===== src/rtl/uart_apb_pkg.sv =====
// Shared definitions for the UART APB control/status block: register map,
// status/interrupt bit positions, reset values and the bus FSM state type.
package uart_apb_pkg;

  localparam logic [3:0] ADDR_MDR = 4'h0;
  localparam logic [3:0] ADDR_DLL = 4'h1;
  localparam logic [3:0] ADDR_DLH = 4'h2;
  localparam logic [3:0] ADDR_LCR = 4'h3;
  localparam logic [3:0] ADDR_IER = 4'h4;
  localparam logic [3:0] ADDR_FSR = 4'h5;
  localparam logic [3:0] ADDR_TBR = 4'h6;
  localparam logic [3:0] ADDR_RBR = 4'h7;
  localparam logic [3:0] ADDR_ISR = 4'h8;

  localparam int FSR_TX_FULL  = 0;
  localparam int FSR_TX_EMPTY = 1;
  localparam int FSR_RX_FULL  = 2;
  localparam int FSR_RX_EMPTY = 3;

  localparam int ISR_TX_EMPTY = 0;
  localparam int ISR_RX_AVAIL = 1;
  localparam int ISR_ERR      = 2;

  localparam logic [7:0] LCR_RESET = 8'h03;

  typedef enum logic {
    ST_IDLE = 1'b0,
    ST_RESP = 1'b1
  } apb_state_e;

endpackage


===== src/rtl/uart_sync_fifo.sv =====
// Single-clock FIFO with registered occupancy count; pushes when full and
// pops when empty are ignored.
module uart_sync_fifo #(
  parameter int DEPTH = 16,
  parameter int WIDTH = 8
) (
  input  logic                     clk_i,
  input  logic                     rst_ni,
  input  logic                     push_i,
  input  logic [WIDTH-1:0]         data_i,
  input  logic                     pop_i,
  output logic [WIDTH-1:0]         data_o,
  output logic                     full_o,
  output logic                     empty_o,
  output logic [$clog2(DEPTH):0]   count_o
);

  localparam int AW = $clog2(DEPTH);
  localparam int CW = AW + 1;

  logic [WIDTH-1:0] mem_q [DEPTH];
  logic [AW-1:0]    wr_ptr_q, rd_ptr_q;
  logic [CW-1:0]    count_q;
  logic             do_push, do_pop;

  assign full_o  = (count_q == CW'(DEPTH));
  assign empty_o = (count_q == '0);
  assign count_o = count_q;
  assign data_o  = mem_q[rd_ptr_q];
  assign do_push = push_i && !full_o;
  assign do_pop  = pop_i && !empty_o;

  // NOTE: storage has no reset; only the pointers and count define validity.
  always_ff @(posedge clk_i) begin
    if (do_push) mem_q[wr_ptr_q] <= data_i;
  end

  // Power-of-two depth lets the pointers wrap naturally.
  always_ff @(posedge clk_i or negedge rst_ni) begin
    if (!rst_ni) begin
      wr_ptr_q <= '0;
      rd_ptr_q <= '0;
      count_q  <= '0;
    end else begin
      if (do_push) wr_ptr_q <= wr_ptr_q + 1'b1;
      if (do_pop)  rd_ptr_q <= rd_ptr_q + 1'b1;
      count_q <= count_q + CW'(do_push) - CW'(do_pop);
    end
  end

endmodule


===== src/rtl/uart_apb_csr.sv =====
// APB3 control/status registers for the UART core with TX FIFO and RX stream.
// Optional interrupt status register and irq enabled by defining UART_IRQ_EN.
module uart_apb_csr
  import uart_apb_pkg::*;
#(
  parameter int ADDR_WIDTH = 8,
  parameter int DATA_WIDTH = 8,
  parameter int TX_DEPTH   = 16
) (
  input  logic                  PCLK,
  input  logic                  PRESETN,
  input  logic                  PSEL,
  input  logic                  PENABLE,
  input  logic                  PWRITE,
  input  logic [ADDR_WIDTH-1:0] PADDR,
  input  logic [DATA_WIDTH-1:0] PWDATA,
  output logic [DATA_WIDTH-1:0] PRDATA,
  output logic                  PREADY,
  output logic                  PSLVERR,
  output logic [7:0]            mdr,
  output logic [7:0]            dll,
  output logic [7:0]            dlh,
  output logic [7:0]            lcr,
  output logic [7:0]            ier,
  output logic [7:0]            tx_data,
  output logic                  tx_valid,
  input  logic                  tx_ready,
  input  logic [7:0]            rx_data,
  input  logic                  rx_valid,
  output logic                  rx_ready,
  input  logic                  rx_full,
  output logic                  irq
);

  localparam int TX_CW = $clog2(TX_DEPTH) + 1;

  apb_state_e       state_q, state_d;
  logic             access;
  logic [3:0]       addr;
  logic [7:0]       wdata8;
  logic [7:0]       mdr_q, mdr_d, dll_q, dll_d, dlh_q, dlh_d;
  logic [7:0]       lcr_q, lcr_d, ier_q, ier_d;
  logic [7:0]       prdata_q, rd8;
  logic             pslverr_q, err;
  logic             rx_ready_q, rx_pop;
  logic             tx_push, tx_pop, tx_full, tx_empty;
  logic [TX_CW-1:0] tx_count;
  logic [7:0]       fsr;
  logic             unused_bits;

`ifdef UART_IRQ_EN
  logic [2:0] isr_q, isr_d, isr_set, w1c;
  logic       rx_valid_q;
`endif

  assign addr   = PADDR[3:0];
  assign wdata8 = PWDATA[7:0];
  assign unused_bits = ^{PADDR, PWDATA, tx_count};

  assign fsr = {4'b0000, ~rx_valid, rx_full, tx_empty, tx_full};

  always_comb begin
    state_d = state_q;
    access  = 1'b0;
    case (state_q)
      ST_IDLE: if (PSEL && PENABLE) begin
        state_d = ST_RESP;
        access  = 1'b1;
      end
      ST_RESP: state_d = ST_IDLE;
      default: state_d = ST_IDLE;
    endcase
  end

  // NOTE: every output of this block gets a default first so no latch is inferred.
  always_comb begin
    mdr_d   = mdr_q;
    dll_d   = dll_q;
    dlh_d   = dlh_q;
    lcr_d   = lcr_q;
    ier_d   = ier_q;
    rd8     = '0;
    err     = 1'b0;
    tx_push = 1'b0;
    rx_pop  = 1'b0;
`ifdef UART_IRQ_EN
    w1c     = '0;
`endif
    if (access) begin
      case (addr)
        ADDR_MDR: if (PWRITE) mdr_d = wdata8; else rd8 = mdr_q;
        ADDR_DLL: if (PWRITE) dll_d = wdata8; else rd8 = dll_q;
        ADDR_DLH: if (PWRITE) dlh_d = wdata8; else rd8 = dlh_q;
        ADDR_LCR: if (PWRITE) lcr_d = wdata8; else rd8 = lcr_q;
        ADDR_IER: if (PWRITE) ier_d = wdata8; else rd8 = ier_q;
        ADDR_FSR: if (PWRITE) err = 1'b1; else rd8 = fsr;
        // Full check uses the registered count, so a same-cycle pop does not help.
        ADDR_TBR: if (!PWRITE || tx_full) err = 1'b1; else tx_push = 1'b1;
        ADDR_RBR: if (PWRITE || !rx_valid) err = 1'b1;
                  else begin
                    rd8    = rx_data;
                    rx_pop = 1'b1;
                  end
`ifdef UART_IRQ_EN
        ADDR_ISR: if (PWRITE) w1c = wdata8[2:0]; else rd8 = {5'b00000, isr_q};
`endif
        default:  err = 1'b1;
      endcase
      if (err) rd8 = '0;
    end
  end

  // NOTE: sequential state uses non-blocking assignments only.
  always_ff @(posedge PCLK or negedge PRESETN) begin
    if (!PRESETN) begin
      state_q    <= ST_IDLE;
      mdr_q      <= '0;
      dll_q      <= '0;
      dlh_q      <= '0;
      lcr_q      <= LCR_RESET;
      ier_q      <= '0;
      prdata_q   <= '0;
      pslverr_q  <= 1'b0;
      rx_ready_q <= 1'b0;
    end else begin
      state_q    <= state_d;
      mdr_q      <= mdr_d;
      dll_q      <= dll_d;
      dlh_q      <= dlh_d;
      lcr_q      <= lcr_d;
      ier_q      <= ier_d;
      prdata_q   <= rd8;
      pslverr_q  <= err;
      rx_ready_q <= rx_pop;
    end
  end

  assign tx_pop   = tx_valid && tx_ready;
  assign tx_valid = !tx_empty;

  uart_sync_fifo #(
    .DEPTH (TX_DEPTH),
    .WIDTH (8)
  ) u_tx_fifo (
    .clk_i   (PCLK),
    .rst_ni  (PRESETN),
    .push_i  (tx_push),
    .data_i  (wdata8),
    .pop_i   (tx_pop),
    .data_o  (tx_data),
    .full_o  (tx_full),
    .empty_o (tx_empty),
    .count_o (tx_count)
  );

`ifdef UART_IRQ_EN
  // Events are sticky and win over a same-cycle write-one-to-clear.
  always_comb begin
    isr_set               = '0;
    isr_set[ISR_TX_EMPTY] = tx_pop && !tx_push && (tx_count == TX_CW'(1));
    isr_set[ISR_RX_AVAIL] = rx_valid && !rx_valid_q;
    isr_set[ISR_ERR]      = err;
    isr_d                 = (isr_q & ~w1c) | isr_set;
  end

  always_ff @(posedge PCLK or negedge PRESETN) begin
    if (!PRESETN) begin
      isr_q      <= '0;
      rx_valid_q <= 1'b0;
    end else begin
      isr_q      <= isr_d;
      rx_valid_q <= rx_valid;
    end
  end

  assign irq = |(isr_q & ier_q[2:0]);
`else
  assign irq = 1'b0;
`endif

  assign PREADY   = (state_q == ST_RESP);
  assign PRDATA   = DATA_WIDTH'(prdata_q);
  assign PSLVERR  = pslverr_q;
  assign rx_ready = rx_ready_q;
  assign mdr      = mdr_q;
  assign dll      = dll_q;
  assign dlh      = dlh_q;
  assign lcr      = lcr_q;
  assign ier      = ier_q;

endmodule

===== config.mk =====
export PLATFORM = ihp-sg13g2
export DESIGN_NAME = uart_apb_csr
export DESIGN_NICKNAME = d
export VERILOG_FILES = /design/src/rtl/uart_apb_pkg.sv /design/src/rtl/uart_sync_fifo.sv /design/src/rtl/uart_apb_csr.sv
export SDC_FILE = /design/constraint.sdc
export NUM_CORES = 1
export LEC_CHECK = 0
export ABC_AREA = 0
export BUFFER_PORTS_ARGS = -buffer_cell sg13g2_buf_2
export CORE_ASPECT_RATIO = 1.2
export CORE_MARGIN = 20
export CORE_UTILIZATION = 60
export CTS_CLUSTER_SIZE = 6
export DETAILED_ROUTE_END_ITERATION = 7
export PLACE_DENSITY_LB_ADDON = 0.2
export REMOVE_ABC_BUFFERS = 1
export SYNTH_ARGS = -nofsm -noshare
export SYNTH_HDL_FRONTEND = slang
export SYNTH_SLANG_ARGS = --single-unit

===== constraint.sdc =====
create_clock -name PCLK -period 3.3 [get_ports PCLK]
set_input_delay 0.33 -clock PCLK [delete_from_list [all_inputs] [get_ports PCLK]]
set_output_delay 0.33 -clock PCLK [all_outputs]
set_load 0.01 [all_outputs]

==> impl_results.md <==
* # port buffers at just under 90
* Tightest Pin Transition at between 0.8 and 0.9 ns
* Post-synthesis cell type with the largest combined area: sg13g2_dfrbpq_1
* Critical Path AT at 2.02 ns
* Iter 0 DRT Violations at a little under 400
* Maximum number of pins on one net before global-route repair at 17
* Final critical-path setup slack at roughly 0.95 ns
* Clock Skews at 0.00630 ns
* Required time worst endpoint at roughly 3.0 ns
* Slew Limit Headroom at 0.673
* Top achievable clock speed at about 0.43 GHz
* Final count of hold timing violations at 0
* Maximum count of clock buffers along a single path at 3
* Failing checks: fanout limit
* Worst setup path startpoint: u_tx_fifo.rd_ptr_q[0]$_DFFE_PN0P_
* Well-tap cell count at 0
* Initial antenna violation count at 0
* TritonRoute pass-1 iters at 4
* Element type at the critical path start: flop
* Core box area at ~27,000 um2
* Overall overflow remaining after global route at 0
* Path class of the lowest-slack min-delay path: in -> reg
* Post CTS Setup Buffer Count at 0
* Detail-routed via count per cell at 6.54
* Fraction of layout instances using a drive strength above 1 at 0.155
* Clock Sink Count at approximately 190
* Vias in the first global route at 6,455
* Resized Gates After CTS at 0
* Final antenna diode count at 0
* H-Tree Level Count at 5
* Min-Delay Startpoint: PWDATA[1]
* CTS tree: done
* Top-Level Pins at 93
* Max rail drop VDD at between 2 and 3 mV
* Critical-path maximum fanout at 7
* Synthesized instance count at approximately 680
* Leakage power at 616 nW
* Fin crit period at ~2.3 ns
* Average cell area after synthesis at approximately 25 um2
* Die Area at ~43,000 um2
* Detailed-route via count at approximately 6,100
* Clk root buf: sg13g2_buf_8
* Inserted Clock Buffers at between 40 and 50
* Number of buffers added to fix hold violations after cts at 0
* Register area share after synthesis at 0.561
* Filler Cell Count at around 1,100
* R2r startpoint: PREADY$_DFF_PN0_
* Clock network latency to the later pin of the worst-skew pair at between 0.3 and 0.4 ns
* First-pass GRT wire length at 47,800 um
* Detailed-route wire length per cell at between 30 and 40 um
* Total number of yosys warnings at 1
* Global-route usage over all layers at 0.101
* Post-synth top flop: sg13g2_dfrbpq_1
* Number of core rows at 47
* Cell types occupying the most area after synthesis: sg13g2_dfrbpq_1 (56%), sg13g2_mux2_1 (19%), sg13g2_mux4_1 (8.2%), sg13g2_buf_8 (2.0%), sg13g2_buf_1 (1.3%)
* Post-Synthesis Cell Area at approximately 17,000 um2
* Max-Cap Viols at 0
* Routed Wire Length at ~32,000 um
* Setup repair after global routing missed its margin: false
* Layout overhead on the synthesized area at 16.6%
* Max-fanout violation count at 1
* Starting Density at 0.620
* Result of the run: complete, but fails checks
* Net total in the final layout at around 970
* Worst-case setup slack after placement at between 1 and 1.5 ns
* Post-detail-place hpwl at 23,400 um
* Post-route DRC violation count at 0
* Portion of synthesized cell area occupied by the leading cell type at 0.561
* Die Ht at ~220 um
* Setup-failing EPs final at 0
* Worst-path clk slew at approximately 0.030 ns
* #FFs+latches synth at approximately 190
* Antenna-violating nets left at 0
* Worst Setup Path Type: reg -> out
* Die X-Extent at ~190 um
* Count of different cell masters after synthesis at 37
* Endpoint type of the worst setup path: primary output
* Period utilization at 0.711
* Power density over the cells at between 300 and 400 nW/um2
* Total Neg Setup Slack at 0 ns
* Max-slew violation count at 0
* Final weighted congestion in routability-driven placement at 0.603
[worst paths after layout]
kind	cells past startpoint	slack, ns	to
max	7	0.95	tx_data[5]
min	2	0.18	u_tx_fifo.mem_q[7][1]$_DFFE_PP_
max reg2reg	6	1.38	u_tx_fifo.mem_q[14][0]$_DFFE_PP_
min reg2reg	2	0.31	u_tx_fifo.count_o[4]$_DFF_PN0_
max in group asynchronous	5	2.14	ier[7]$_DFFE_PN0P_
min in group asynchronous	1	0.20	lcr[7]$_DFFE_PN0P_
[flip-flops by register name (all words and copies together) (netlist names), 4 cells and up]
signal,cells
PRDATA,8
ier,8
u_tx_fifo.count_o,5
mdr,8
lcr,8
u_tx_fifo.mem_q,128
u_tx_fifo.rd_ptr_q,4
u_tx_fifo.wr_ptr_q,4
dlh,8
dll,8
[synthesized netlist by cell type, types with 7 or more instances]
library cell	count
sg13g2_dfrbpq_1	192
sg13g2_mux2_1	173
sg13g2_mux4_1	36
sg13g2_buf_1	31
sg13g2_a21oi_1	22
sg13g2_nand2_1	22
sg13g2_nand3_1	21
sg13g2_nor2_1	21
sg13g2_o21ai_1	16
sg13g2_nor2b_1	15
sg13g2_buf_8	14
sg13g2_nor3_1	14
sg13g2_buf_2	12
sg13g2_and2_1	11
sg13g2_buf_4	11
sg13g2_inv_1	10
sg13g2_a22oi_1	9
sg13g2_a221oi_1	7
sg13g2_xnor2_1	7
[layout make-up]
class / count / area [um2] / share of cell area
tie: 129 / 936 / 0.0479
multi-input combinational: 405 / 6420 / 0.328
clock buffer: 49 / 1500 / 0.0769
inverter: 10 / 54.4 / 0.00278
sequential: 192 / 9410 / 0.481
timing repair buffer: 148 / 1230 / 0.0630
[per-layer routing]
layer	GRT usage	wire (um)	vias up
Metal5	0	19	-
Metal4	0.00294	1180	2
Metal3	0.152	13400	180
Metal2	0.262	17000	2912
Metal1	-	-	3007
[critical path, stage by stage (launching register included)]
cell             delay, ns
sg13g2_dfrbpq_1       0.33
sg13g2_buf_1          0.24
sg13g2_buf_1          0.37
sg13g2_mux4_1         0.31
sg13g2_nor2b_1        0.08
sg13g2_a21oi_1        0.10
sg13g2_o21ai_1        0.10
sg13g2_buf_2          0.11
[through the flow]
stage | utilization | area [um2] | instances | hold slack [ns] | total power [mW]
after floorplan | - | 16800 | 736 | 0.281 | 4.17
after global placement | 0.668 | 18000 | 884 | 0.291 | 4.37
after detailed placement | 0.668 | 18000 | 884 | 0.302 | 4.39
after CTS | 0.723 | 19600 | 933 | 0.158 | 6.53
after global routing | 0.723 | 19600 | 933 | 0.154 | 6.68
final | 0.723 | 19600 | 933 | 0.180 | 6.51
[cell families after synthesis]
logic type | Yosys count | share of synthesized area
AO/OA/AOI/OAI | 58 | 0.0355
XOR/XNOR | 9 | 0.00779
buffers and inverters | 79 | 0.0551
flip-flops | 192 | 0.561
multiplexers | 209 | 0.269
other | 2 | 0.000866
AND/OR/NAND/NOR | 129 | 0.0706
[placed cells by master, fill, tap and decap left out, drive strengths merged]
master	count
buf	197
dfrbpq	192
mux2	173
tiehi	128
mux4	36
nand2	22
a21oi	22
nor2	22
nand3	21
nor3	18
o21ai	16
nor2b	15
and2	12
inv	10
a22oi	9
a221oi	7
xnor2	7
nand2b	5
or2	4
a21o	4
nand3b	3
and3	2
xor2	2
or3	1
nor4	1
nand4	1
or4	1
and4	1
tielo	1
[power by group]
part	internal, mW	switching [mW]
clock network	1.44	0.703
logic	0.606	0.363
registers	3.31	0.0902
total	5.35	1.16
Note: power is estimated with default switching activity, not from simulation.
